## src/rtl/pmem_arbiter_if.sv

```systemverilog
// pmem_arbiter_if: cache-side and memory-side pmem signals of the arbiter
interface pmem_arbiter_if #(
    parameter int s_line = 256,
    parameter int addr_w = 32
);
    logic              icache_pmem_read;
    logic [addr_w-1:0] icache_pmem_address;
    logic [s_line-1:0] icache_pmem_rdata;
    logic              icache_pmem_resp;
    logic              dcache_pmem_read;
    logic              dcache_pmem_write;
    logic [addr_w-1:0] dcache_pmem_address;
    logic [s_line-1:0] dcache_pmem_wdata;
    logic              hold_arbiter;
    logic [s_line-1:0] dcache_pmem_rdata;
    logic              dcache_pmem_resp;
    logic              pmem_read;
    logic              pmem_write;
    logic [addr_w-1:0] pmem_address;
    logic [s_line-1:0] pmem_wdata;
    logic [s_line-1:0] pmem_rdata;
    logic              pmem_resp;

    modport slave (
        input  icache_pmem_read, icache_pmem_address,
        input  dcache_pmem_read, dcache_pmem_write, dcache_pmem_address, dcache_pmem_wdata, hold_arbiter,
        input  pmem_rdata, pmem_resp,
        output icache_pmem_rdata, icache_pmem_resp, dcache_pmem_rdata, dcache_pmem_resp,
        output pmem_read, pmem_write, pmem_address, pmem_wdata
    );

    modport master (
        output icache_pmem_read, icache_pmem_address,
        output dcache_pmem_read, dcache_pmem_write, dcache_pmem_address, dcache_pmem_wdata, hold_arbiter,
        output pmem_rdata, pmem_resp,
        input  icache_pmem_rdata, icache_pmem_resp, dcache_pmem_rdata, dcache_pmem_resp,
        input  pmem_read, pmem_write, pmem_address, pmem_wdata
    );
endinterface

```

## src/rtl/pmem_arbiter.sv

```systemverilog
// pmem_arbiter: shares one pmem port between i-cache and d-cache; PMEM_ARB_RR_EN selects round-robin tie-break
module pmem_arbiter (
    input logic           clk,
    input logic           rst,
    pmem_arbiter_if.slave bus
);
    typedef enum logic [1:0] {IDLE, I_BUSY, D_BUSY, D_HOLD} state_t;

    state_t state_q;
    logic   d_req;
    logic   d_win;
    logic   i_own;
    logic   d_own;

    assign d_req = bus.dcache_pmem_read | bus.dcache_pmem_write;
    assign i_own = state_q == I_BUSY;
    assign d_own = state_q == D_BUSY;

`ifdef PMEM_ARB_RR_EN
    logic last_d_q;

    assign d_win = d_req & (~bus.icache_pmem_read | ~last_d_q);

    // remember which cache won the most recent grant out of IDLE
    always_ff @(posedge clk or posedge rst) begin
        if (rst) last_d_q <= 1'b0;
        else if (state_q == IDLE && (d_req || bus.icache_pmem_read)) last_d_q <= d_win;
    end
`else
    assign d_win = d_req;
`endif

    // ownership FSM; D_HOLD keeps the d-cache owning between write-back and refill
    always_ff @(posedge clk or posedge rst) begin
        if (rst) state_q <= IDLE;
        else begin
            case (state_q)
                IDLE:    state_q <= d_win ? D_BUSY : (bus.icache_pmem_read ? I_BUSY : IDLE);
                I_BUSY:  state_q <= bus.pmem_resp ? IDLE : I_BUSY;
                D_BUSY:  state_q <= bus.pmem_resp ? (bus.hold_arbiter ? D_HOLD : IDLE) : D_BUSY;
                default: state_q <= d_req ? D_BUSY : (bus.hold_arbiter ? D_HOLD : IDLE);
            endcase
        end
    end

    // route the owner's request to memory and memory's answer back to the owner only
    always_comb begin
        bus.pmem_read         = i_own ? bus.icache_pmem_read : (d_own & bus.dcache_pmem_read & ~bus.dcache_pmem_write);
        bus.pmem_write        = d_own & bus.dcache_pmem_write;
        bus.pmem_address      = i_own ? bus.icache_pmem_address : (d_own ? bus.dcache_pmem_address : '0);
        bus.pmem_wdata        = d_own ? bus.dcache_pmem_wdata : '0;
        bus.icache_pmem_resp  = i_own & bus.pmem_resp;
        bus.icache_pmem_rdata = i_own ? bus.pmem_rdata : '0;
        bus.dcache_pmem_resp  = d_own & bus.pmem_resp;
        bus.dcache_pmem_rdata = d_own ? bus.pmem_rdata : '0;
    end
endmodule

```

## src/flat_wrapper.sv

```systemverilog
// flat-port wrapper written by rule: the top's interface ports become plain ports
module pmem_arbiter_flat 
  (clk, rst, bus_icache_pmem_read, bus_icache_pmem_address, bus_dcache_pmem_read, bus_dcache_pmem_write, bus_dcache_pmem_address, bus_dcache_pmem_wdata, bus_hold_arbiter, bus_pmem_rdata, bus_pmem_resp, bus_icache_pmem_rdata, bus_icache_pmem_resp, bus_dcache_pmem_rdata, bus_dcache_pmem_resp, bus_pmem_read, bus_pmem_write, bus_pmem_address, bus_pmem_wdata);
  pmem_arbiter_if bus_i ();
  input logic clk;
  input logic rst;
  input wire logic [$bits(bus_i.icache_pmem_read)-1:0] bus_icache_pmem_read;
  input wire logic [$bits(bus_i.icache_pmem_address)-1:0] bus_icache_pmem_address;
  input wire logic [$bits(bus_i.dcache_pmem_read)-1:0] bus_dcache_pmem_read;
  input wire logic [$bits(bus_i.dcache_pmem_write)-1:0] bus_dcache_pmem_write;
  input wire logic [$bits(bus_i.dcache_pmem_address)-1:0] bus_dcache_pmem_address;
  input wire logic [$bits(bus_i.dcache_pmem_wdata)-1:0] bus_dcache_pmem_wdata;
  input wire logic [$bits(bus_i.hold_arbiter)-1:0] bus_hold_arbiter;
  input wire logic [$bits(bus_i.pmem_rdata)-1:0] bus_pmem_rdata;
  input wire logic [$bits(bus_i.pmem_resp)-1:0] bus_pmem_resp;
  output wire logic [$bits(bus_i.icache_pmem_rdata)-1:0] bus_icache_pmem_rdata;
  output wire logic [$bits(bus_i.icache_pmem_resp)-1:0] bus_icache_pmem_resp;
  output wire logic [$bits(bus_i.dcache_pmem_rdata)-1:0] bus_dcache_pmem_rdata;
  output wire logic [$bits(bus_i.dcache_pmem_resp)-1:0] bus_dcache_pmem_resp;
  output wire logic [$bits(bus_i.pmem_read)-1:0] bus_pmem_read;
  output wire logic [$bits(bus_i.pmem_write)-1:0] bus_pmem_write;
  output wire logic [$bits(bus_i.pmem_address)-1:0] bus_pmem_address;
  output wire logic [$bits(bus_i.pmem_wdata)-1:0] bus_pmem_wdata;
  assign bus_i.icache_pmem_read = bus_icache_pmem_read;
  assign bus_i.icache_pmem_address = bus_icache_pmem_address;
  assign bus_i.dcache_pmem_read = bus_dcache_pmem_read;
  assign bus_i.dcache_pmem_write = bus_dcache_pmem_write;
  assign bus_i.dcache_pmem_address = bus_dcache_pmem_address;
  assign bus_i.dcache_pmem_wdata = bus_dcache_pmem_wdata;
  assign bus_i.hold_arbiter = bus_hold_arbiter;
  assign bus_i.pmem_rdata = bus_pmem_rdata;
  assign bus_i.pmem_resp = bus_pmem_resp;
  assign bus_icache_pmem_rdata = bus_i.icache_pmem_rdata;
  assign bus_icache_pmem_resp = bus_i.icache_pmem_resp;
  assign bus_dcache_pmem_rdata = bus_i.dcache_pmem_rdata;
  assign bus_dcache_pmem_resp = bus_i.dcache_pmem_resp;
  assign bus_pmem_read = bus_i.pmem_read;
  assign bus_pmem_write = bus_i.pmem_write;
  assign bus_pmem_address = bus_i.pmem_address;
  assign bus_pmem_wdata = bus_i.pmem_wdata;
  pmem_arbiter u_core (.clk(clk), .rst(rst), .bus(bus_i));
endmodule
```

## config.mk

```make
export PLATFORM = asap7
export DESIGN_NAME = pmem_arbiter_flat
export DESIGN_NICKNAME = d
export VERILOG_FILES = /design/src/rtl/pmem_arbiter_if.sv /design/src/rtl/pmem_arbiter.sv /design/src/flat_wrapper.sv
export SDC_FILE = /design/constraint.sdc
export NUM_CORES = 1
export LEC_CHECK = 0
export BUFFER_PORTS_ARGS = -buffer_cell BUFx4_ASAP7_75t_R
export CAP_MARGIN = 5
export CORE_AREA = 1 1 46.6 46.8
export CORNER = WC
export CTS_BUF_LIST = BUFx2_ASAP7_75t_R
export CTS_CLUSTER_SIZE = 14
export DETAILED_ROUTE_END_ITERATION = 7
export DIE_AREA = 0 0 47.6 47.8
export HOLD_SLACK_MARGIN = 2.0
export PLACE_DENSITY = 0.34
export SLEW_MARGIN = 20
export SYNTH_ARGS = -nofsm -noshare
export SYNTH_HDL_FRONTEND = slang
export SYNTH_SLANG_ARGS = --single-unit
```

## constraint.sdc

```tcl
# times in ps, capacitances in fF
create_clock -name clk -period 550 [get_ports clk]
set_input_delay 27.5 -clock clk [delete_from_list [all_inputs] [get_ports clk]]
set_output_delay 27.5 -clock clk [all_outputs]
set_load 10 [all_outputs]
```

Yosys cells after proc, flatten, opt, wreduce, memory -nomap -nowiden
Cells that the tools add are included.
{ "classes": {"eq_ne": 2, "mux": 13, "bitwise_logic": 7, "reduce_logical": 1} }
{ "ops": {"columns": ["cell", "count"], "rows": [
  ["2-to-1 mux 256 bit", 3],
  ["2-to-1 mux 32 bit", 2],
  ["2-to-1 mux 2 bit", 4],
  ["one-hot mux 2 bit (3 select lines)", 1],
  ["bitwise AND 1 bit", 5],
  ["2-to-1 mux 1 bit", 3],
  ["equality test 2 x 1 -> 1 bit (second input constant)", 1],
  ["equality test 2 bit (second input constant)", 1],
  ["logical NOT 2 bit", 1],
  ["inverter 1 bit", 1],
  ["OR 1 bit", 1]
]} }
{ "word_totals": {"ff_bits": 2, "inputBits": 583, "output_inout_bits": 804, "word_cells": 24} }

Logic depth before layout (Yosys ltp)
Gate-level depths: netlist of run 1.
{ "logic_depth": {"word_depth": 4, "mapped_depth": 5, "mapped_depth_nobuf": 4} }

Least setup slack after synthesis of run 1
No wires, ideal clock.
{ "synth_timing": {"kind": "flip-flop to output port", "start": "reg u_core.state_q[0]", "end": "out bus_icache_pmem_rdata[161]", "arrival_time_ps": 346.0, "required_time_ps": 522.5, "slack_ps": 176.5, "stages_incl_launch_ff": 5, "n_path_buf": 2, "cell_sequence": "DFFASRHQNx1 > INVx4 > BUFx12f > BUFx12f > AND3x1"} }
{ "synth_via": {"elab_chain_cells": 2} }
{ "synth_rtl": {"columns": ["element", "line_no", "text"], "rows": [
  ["start: declaration", "pmem_arbiter.sv:9", "state_t state_q;"],
  ["start signal: assignment", "pmem_arbiter.sv:38", "IDLE: state_q <= d_win ? D_BUSY : (bus.icache_pmem_read ? I_BUSY : IDLE);"],
  ["start signal: assignment", "pmem_arbiter.sv:39", "I_BUSY: state_q <= bus.pmem_resp ? IDLE : I_BUSY;"],
  ["start signal: assignment", "pmem_arbiter.sv:40", "D_BUSY: state_q <= bus.pmem_resp ? (bus.hold_arbiter ? D_HOLD : IDLE) : D_BUSY;"],
  ["equality test 2 x 1 -> 1 bit", "pmem_arbiter.sv:16", "assign i_own = state_q == I_BUSY;"],
  ["2-to-1 mux 256 bit", "pmem_arbiter.sv:53", "bus.icache_pmem_rdata = i_own ? bus.pmem_rdata : '0;"],
  ["end: declaration", "flat_wrapper.sv:16", "output wire logic [$bits(bus_i.icache_pmem_rdata)-1:0] bus_icache_pmem_rdata;"]
]} }
No other way between the ends.

Final worst setup path of run 1
{ "layout_timing": {"start": "reg u_core.state_q[0]", "end": "out bus_pmem_wdata[146]"} }
{ "layout_via": {"elab_chain_cells": 2} }
{ "layout_rtl": {"columns": ["element", "line_no", "text"], "rows": [
  ["equality test 2 bit", "pmem_arbiter.sv:17", "assign d_own = state_q == D_BUSY;"],
  ["2-to-1 mux 256 bit", "pmem_arbiter.sv:51", "bus.pmem_wdata = d_own ? bus.dcache_pmem_wdata : '0;"],
  ["end: declaration", "flat_wrapper.sv:23", "output wire logic [$bits(bus_i.pmem_wdata)-1:0] bus_pmem_wdata;"]
]} }
No other way between the ends.

==> impl_metrics.yaml, run 1 <==
place:
  pre_cts_ws_ps: 32.2
  numPortBuffers: 1386
  place.gp.congestion: 0.688
  hpwl_um: 18000
timing:
  setup_slack_ps: 23.3
  setup_tns_ps: 0
  skew_ps: 1.61
  hold_viol: 0
  worst_pin_slew_ps: 179
  slew_headroom_pct: 44.1
  rsz0062_at_grt: "no"
  holdWs_ps: 3.97
  timing.final.crit_period_ps: 527
  slew_violations: 0
  period_share_pct: 95.8
  clock.fmax_ghz: 1.90
  setup_violations: 0
setup_path:
  slowest_stage: "DFFASRHQNx1"
  crit_chain: "BUFx6f -> BUFx6f -> BUFx6f -> AND3x1 -> BUFx4"
  crit_fanout: 37
  crit_path_start_kind: "register"
  cpMostUsedCell: "BUFx6f"
  cp-end-kind: "primary output"
  crit_buf_inv: 4
  arrival_ps: 499
  cp_slowest_stage_delay_ps: 107
  crit_type: "register to primary output"
  crit_family: "buffers and inverters"
  required_ps: 523
logic_synthesis:
  yosys_warnings: 1
  synthTopCellsByArea: "AND3x4 47%, AND3x1 29%, BUFx12f 6.7%"
  synth.avg_cell_area_um2: 0.133
  yosys.area.top_type: "AND3x4"
  syn_inst: 1003
  ys_seq_area_share_pct: 0.569
  synthDominantCellAreaShare_pct: 47.5
  syn_area_um2: 133
  synth_cell_types: 23
  yosys_register_bits: 2
floorplanning:
  core_um2: 2080
  dieArea_um2: 2280
  die_w_um: 47.6
  dieHeight_um: 47.8
  io_pins: 1387
  rows: 169
  initial_core_util_pct: 6.41
pwr:
  p_sw_share_pct: 66.3
  ir_worst_vdd_v: 0.00231
  power_mw: 3.82
  clkPwrFrac_pct: 0.2
  p_switching_mw: 2.53
  leakagePower_nw: 4950
  p_comb_share_pct: 99.6
  sequentialPowerShare_pct: 0.2
  power_density_nw_per_um2: 14000
  intPower_mw: 1.28
route:
  wl_m2_um: 4880
  wirelength_um: 19300
  drtIter0Drc: 386
  drtPass1Iterations: 7
  dr_wl_m4_um: 4260
  wl_m3_um: 7710
  vias_per_cell: 6.93
  postRouteAntennaNets: 0
  routedWlPerCell_um: 7.15
  drc: 0
  dr_total_vias: 18700
worst_hold_path:
  hold_path.class: "primary input to async pin"
clock_tree:
  htreeDepth: 1
  clkTransAtPathRegs_ps: 12
  clk_path_buf_depth: 2
  numCtsBuffers: 3
  cts_sinks: 2
  clock_latency_ps: 50
  cts_tree: "done"
  postCtsHoldBufs: 0
  clock-root-buffer: "BUFx2"
layout:
  nNetsFinal: 2869
  final_cell_mix: "1,386 x BUFx4, 442 x AND3x1, 310 x AND3x4, 30 x AO22x2, 22 x BUFx2"
  num-fill-cells: 8478
  drive_gt1_share_pct: 79.9
  layout_commonest_cell: "BUFx4"
  antenna_cells: 0
  largestRegisters: "u_core.state_q x2"
  largest_register_ffs: 2
  largest_register: "u_core.state_q"
  syn2layout_area_growth_pct: 105
grt:
  grt_max_degree: 64
  grt_pass1_vias: 17500
  grt_use_total_pct: 9.68
  grt_pass1_wl_um: 22800
  grt-ovfl-total: 0
status:
  status: "finished clean"
job:
  cap_violations: 0
==> worst reg2reg max path: stages (launching register included) <==
cell	delay, ps
DFFASRHQNx1	107
BUFx2	75
BUFx5	92
AO221x1	55
OA21x2	34
==> routing by layer <==
| metal | up-vias | share of wire (%) | track usage, % |
|---|---|---|---|
| M1 | 6234 | - | - |
| M2 | 9594 | 25 | 13.4 |
| M3 | 2045 | 40 | 16.9 |
| M4 | 857 | 22 | 11.6 |
| M5 | 14 | 13 | 6.79 |
| M6 | 2 | 0.010 | 0 |
| M7 | - | 0.083 | 0.0706 |
==> cell families after synthesis <==
family,synth area share (%)
flops,0.569
other cells,0.0328
simple gates,78.5
buf+inv,16.9
compound gates,4.08
==> metrics by stage <==
step                instance area, um2  utilization, %  instances
finish                             273            13.1       2707
global route                       273            13.1       2707
CTS                                272            13.1       2706
detailed placement                 272            13.1       2703
global placement                   272            13.1       2703
floorplan                          133               -       1004
==> cell usage after synthesis <==
cell type / n
AOI21x1: 1
TIEHIx1: 1
BUFx2: 47
BUFx12f: 34
INVx1: 4
INVx3: 1
DFFASRHQNx1: 2
AND3x4: 310
BUFx6f: 16
AO21x1: 1
INVx4: 1
AND2x4: 2
AND2x2: 3
AND3x1: 442
NOR2x1: 1
AO221x1: 1
OA21x2: 1
AO22x2: 30
AND3x2: 19
AO32x1: 3
BUFx4f: 12
AO22x1: 2
BUFx3: 69
==> layout make-up <==
| type | count | area [um2] | area share (%) |
|---|---|---|---|
| timing repair buffer | 1455 | 149 | 54.5 |
| sequential | 2 | 0.758 | 0.278 |
| clock buffer | 3 | 0.219 | 0.0802 |
| inverter | 6 | 0.583 | 0.214 |
| multi-input combinational | 816 | 110 | 40.3 |
| tap | 423 | 12.3 | 4.52 |
| tie | 2 | 0.0875 | 0.0321 |
==> worst paths after layout <==
check / from / to / slack [ps] / cells past startpoint
min in group clk: bus_pmem_resp / u_core.state_q[1] / 47 / 3
worst max register to register: u_core.state_q[0] / u_core.state_q[0] / 155 / 4
max in group asynchronous: rst / u_core.state_q[1] / 533 / 2
worst min register to register: u_core.state_q[1] / u_core.state_q[1] / 189 / 4
worst min-delay path: rst / u_core.state_q[0] / 4 / 2
worst max-delay path: u_core.state_q[0] / bus_pmem_wdata[146] / 23 / 5
==> power groups by stage <==
| stage | clock network, mW | registers [mW] | logic [mW] |
|---|---|---|---|
| 6_report | 0.00632 | 0.00772 | 3.80 |
| 4_1_cts | 0.00632 | 0.0102 | 3.84 |
| 5_1_grt | 0.00682 | 0.00794 | 3.91 |
| 2_1_floorplan | 0 | 0.00917 | 2.86 |
| 3_5_place_dp | 0 | 0.0102 | 3.83 |
| 3_3_place_gp | 0 | 0.0101 | 3.84 |
==> what timing repair did <==
| item | CTS | global route |
|---|---|---|
| resized for setup | 4 | 6 |
| pin swaps | 0 | 0 |
| setup buffers | 0 | 1 |
| endpoints found under the setup margin | 12 | 90 |
| endpoints found under the hold margin | 0 | 0 |
Note: power is estimated with default switching activity, not from simulation.
==> run 2, diff against run 1 <==
- clock period: 550 -> 605 ps (I/O delays scaled with it)
==> impl_metrics.yaml, run 2 (same netlist as run 1, synthesis figures left out) <==
setup_path:
  crit_type: "register to primary output"
  arrival_ps: 523
  reg2reg_slack_ps: 181
  r2r-start: "u_core.state_q[1]"
  cp_slowest_stage_delay_ps: 116
  crit_path_start_kind: "register"
  reg2reg_depth: 6
  crit_fanout: 66
  crit_chain: "BUFx6f -> INVx13 -> BUFx5 -> AND3x1 -> BUFx4"
  reg2reg_to: "u_core.state_q[0]"
  required_ps: 575
  cp-end-kind: "primary output"
  crit_family: "buffers and inverters"
  crit_buf_inv: 4
  slowest_stage: "DFFASRHQNx1"
clock_tree:
  clk_path_buf_depth: 2
  clock_latency_ps: 49
  clock-root-buffer: "BUFx2"
  cts_tree: "done"
  clkTransAtPathRegs_ps: 12
  cts_sinks: 2
  htreeDepth: 1
  postCtsHoldBufs: 0
  numCtsBuffers: 3
worst_hold_path:
  hold_path.class: "primary input to async pin"
timing:
  setup_slack_ps: 52.1
  period_share_pct: 91.4
  holdWs_ps: 3.63
  slew_violations: 0
  timing.final.crit_period_ps: 553
  slew_headroom_pct: 33.8
  setup_tns_ps: 0
  worst_pin_slew_ps: 212
  clock.fmax_ghz: 1.81
  setup_violations: 0
  skew_ps: 1.85
  hold_viol: 0
  rsz0062_at_grt: "no"
floorplanning:
  io_pins: 1387
  dieArea_um2: 2280
  core_um2: 2080
  die_w_um: 47.6
  initial_core_util_pct: 6.41
  rows: 169
  dieHeight_um: 47.8
place:
  numPortBuffers: 1386
  place.gp.congestion: 0.698
  hpwl_um: 18300
  pre_cts_ws_ps: 86.4
grt:
  grt_max_degree: 78
  busiest_layer: "M3"
  use_m4_pct: 10.4
  grt_use_total_pct: 9.87
  grt_pass1_wl_um: 23200
  grtUsagem2_pct: 15.0
  grt-ovfl-total: 0
  grt_pass1_vias: 17500
  grt_use_m3_pct: 17.3
pwr:
  ir_worst_vdd_v: 0.00220
  leakagePower_nw: 4920
  power_density_nw_per_um2: 12700
  power_mw: 3.45
layout:
  antenna_cells: 0
  largest_register_ffs: 2
  num-fill-cells: 8433
  fin_util_pct: 13.1
  layout_commonest_cell: "BUFx4"
  nNetsFinal: 2855
  drive_gt1_share_pct: 79.8
  largestRegisters: "u_core.state_q x2"
  largest_register: "u_core.state_q"
  final_cell_mix: "1,386 x BUFx4, 442 x AND3x1, 310 x AND3x4, 30 x AO22x2, 20 x BUFx2"
  syn2layout_area_growth_pct: 103
route:
  vias_per_cell: 7.17
  drc: 0
  dr_total_vias: 19300
  drtPass1Iterations: 5
  dr_wl_m4_um: 3870
  postRouteAntennaNets: 0
  routedWlPerCell_um: 7.33
  wl_m2_um: 5470
  wirelength_um: 19700
  wl_m3_um: 7940
  drtIter0Drc: 449
status:
  status: "finished clean"
job:
  cap_violations: 0
[run 2: power breakdown]
group / leakage [nW] / internal [mW] / switching [mW]
Sequential: 5.07 / 0.00547 / 0.00167
Combinational: 4920 / 1.14 / 2.29
Clock: 2.83 / 0.00385 / 0.00181
Total: 4920 / 1.15 / 2.29
[run 2: metal layers]
metal / vias up / part of all wire (%)
M2: 10000 / 28
M4: 860 / 20
M1: 6206 / -
M5: 18 / 12
M6: 10 / 0.23
M3: 2176 / 40
M7: - / 0.015
[run 2: what timing repair did]
action	CTS	global route
endpoints found under the setup margin	0	33
gates resized for setup	0	2
setup buffers	0	1
[run 2: worst reg2reg max path, stage delays in order, from the launching register on]
cell         delay, ps
DFFASRHQNx1         88
BUFx6f              41
INVx11              35
BUFx5               98
AND2x2              57
AO221x1             37
OA21x2              37
[run 2: worst max path at each step]
stage                                 start                    endpoint  slack [ps]  depth (start not counted)
after CTS                 u_core.state_q[1]   bus_dcache_pmem_rdata[82]          29                          5
after detailed placement  u_core.state_q[0]   bus_icache_pmem_rdata[30]          86                          5
after floorplan           u_core.state_q[0]  bus_icache_pmem_rdata[161]         229                          4
after global routing      u_core.state_q[0]  bus_icache_pmem_rdata[162]          10                          5
after global placement    u_core.state_q[0]   bus_icache_pmem_rdata[21]          83                          5
final                     u_core.state_q[0]  bus_icache_pmem_rdata[192]          52                          5
[run 2: metrics by stage]
step | cells | cell area (um2)
2_1_floorplan | 1004 | 133
3_3_place_gp | 2689 | 271
3_5_place_dp | 2689 | 271
4_1_cts | 2692 | 271
5_1_grt | 2693 | 271
6_report | 2693 | 271
[run 2: final cells by class]
cell class | instances | area, um2 | area share, %
well taps | 423 | 12.3 | 4.55
multi-input cells | 816 | 110 | 40.6
inverters | 6 | 0.583 | 0.215
clock buffers | 3 | 0.219 | 0.0807
flip-flops and latches | 2 | 0.758 | 0.280
repair buffers | 1441 | 147 | 54.3
tie cells | 2 | 0.0875 | 0.0323
==> run 3, diff against run 2 <==
- CORE_AREA: 1 1 46.6 46.8 -> 1 1 45.8 46
- DIE_AREA: 0 0 47.6 47.8 -> 0 0 46.8 47
- REMOVE_ABC_BUFFERS: default -> 1
==> impl_metrics.yaml, run 3 (same netlist as run 1, synthesis figures left out) <==
status:
  status: "finished clean"
setup_path:
  crit_path_start_kind: "register"
  cp-startpoint: "u_core.state_q[1]"
  cp-end-kind: "primary output"
  crit_chain: "BUFx3 -> BUFx6f -> AND3x4 -> BUFx4"
  required_ps: 575
  crit_fanout: 87
  arrival_ps: 544
  slowest_stage: "DFFASRHQNx1"
  r2r-start: "u_core.state_q[1]"
  cp_slowest_stage_delay_ps: 135
  crit_type: "register to primary output"
route:
  postRouteAntennaNets: 0
  drtIter0Drc: 415
  vias_per_cell: 7.02
  dr_total_vias: 18900
  drtPass1Iterations: 4
  drc: 0
  wirelength_um: 20100
  routedWlPerCell_um: 7.44
pwr:
  p_sw_share_pct: 66.4
  intPower_mw: 1.17
  sequentialPowerShare_pct: 0.2
  p_comb_share_pct: 99.6
  power_density_nw_per_um2: 12800
  power_mw: 3.49
  p_switching_mw: 2.31
  clkPwrFrac_pct: 0.2
  ir_worst_vdd_v: 0.00262
  leakagePower_nw: 4940
layout:
  drive_gt1_share_pct: 79.9
  largest_register_ffs: 2
  largest_register: "u_core.state_q"
  largestRegisters: "u_core.state_q x2"
  antenna_cells: 0
  final_cell_mix: "1,386 x BUFx4, 442 x AND3x1, 310 x AND3x4, 30 x AO22x2, 26 x BUFx2"
  multi_input_area_um2: 110
  num-fill-cells: 8291
  register_area_um2: 0.758
  nNetsFinal: 2865
  syn2layout_area_growth_pct: 104
  layout_commonest_cell: "BUFx4"
timing:
  slew_violations: 0
  timing.final.crit_period_ps: 574
  slew_headroom_pct: 24.7
  clock.fmax_ghz: 1.74
  worst_pin_slew_ps: 241
  hold_viol: 0
  rsz0062_at_grt: "no"
  holdWs_ps: 25.9
  setup_violations: 0
  skew_ps: 1.42
  period_share_pct: 94.9
clock_tree:
  htreeDepth: 1
  postCtsSetupBuffers: 0
  clock-root-buffer: "BUFx2"
  numCtsBuffers: 3
  clkTransAtPathRegs_ps: 11
  cts_tree: "done"
  clk_path_buf_depth: 2
  cts_sinks: 2
  ctsResizeCount: 0
  clock_latency_ps: 48
floorplanning:
  rows: 166
  core_um2: 2010
  dieHeight_um: 47
  initial_core_util_pct: 6.64
  dieArea_um2: 2200
  io_pins: 1387
  die_w_um: 46.8
place:
  numPortBuffers: 1386
  place.gp.congestion: 0.650
  hpwl_um: 18600
grt:
  grt_use_total_pct: 10.4
  grt_max_degree: 88
  grt_pass1_wl_um: 23700
  grt-ovfl-total: 0
  grt_pass1_vias: 17300
worst_hold_path:
  hold_path.class: "primary input to async pin"
job:
  cap_violations: 0
run 3: repair_timing:
| item | 4_1_cts | 5_1_grt |
|---|---|---|
| hold endpoints to repair | 2 | 0 |
| hold buffers | 1 | 0 |
| setup endpoints to repair | 0 | 0 |
run 3: final cells by class:
cell class | instances | share of cell area, %
inverter | 6 | 0.214
clock buffer | 3 | 0.0804
timing repair buffer | 1451 | 54.5
multi-input combinational | 816 | 40.4
tap | 416 | 4.46
tie | 2 | 0.0322
sequential | 2 | 0.279
run 3: metal layers:
metal / vias to the layer above / part of all wire (%) / track usage [%] / wire [um]
M4: 826 / 20 / 11.0 / 3950
M5: 10 / 14 / 8.31 / 2810
M2: 9777 / 31 / 17.3 / 6140
M1: 6226 / - / - / -
M7: - / 0 / 0 / 0
M3: 2098 / 36 / 16.1 / 7160
M6: 0 / 0 / 0 / 0
run 3: power groups by stage:
stage,Sequential (mW),Clock (mW),Combinational (mW)
final,0.00833,0.00558,3.47
after global routing,0.00848,0.00614,3.58
after CTS,0.00837,0.00569,3.52
after detailed placement,0.00840,0,3.51
after global placement,0.00849,0,3.52
after floorplan,0.0512,0,1.03
run 3: final timing paths:
path                                        endpoint  slack [ps]  cells past startpoint
max in group asynchronous          u_core.state_q[1]         564                      3
min in group clk                   u_core.state_q[1]          54                      3
hold / removal                     u_core.state_q[0]          26                      3
setup reg to reg                   u_core.state_q[0]         132                      5
setup / recovery           bus_icache_pmem_rdata[53]          31                      4
hold reg to reg                    u_core.state_q[1]         217                      3
run 3: stage by stage:
stage / util (%) / setup slack [ps] / setup TNS, ps / cells / instance area (um2)
3_5_place_dp: 13.5 / 104 / 0 / 2692 / 272
4_1_cts: 13.6 / 49.8 / 0 / 2696 / 272
2_1_floorplan: - / -4816 / -2816230 / 826 / 111
3_3_place_gp: 13.5 / 98.2 / 0 / 2692 / 272
6_report: 13.6 / 31.0 / 0 / 2696 / 272
5_1_grt: 13.6 / 17.0 / 0 / 2696 / 272
run 3: critical path: cells and delay by family, from the launching register on:
family	cells	cell delay, ps
buffers and inverters	3	214
AND/OR/NAND/NOR	1	92
flip-flops	1	135
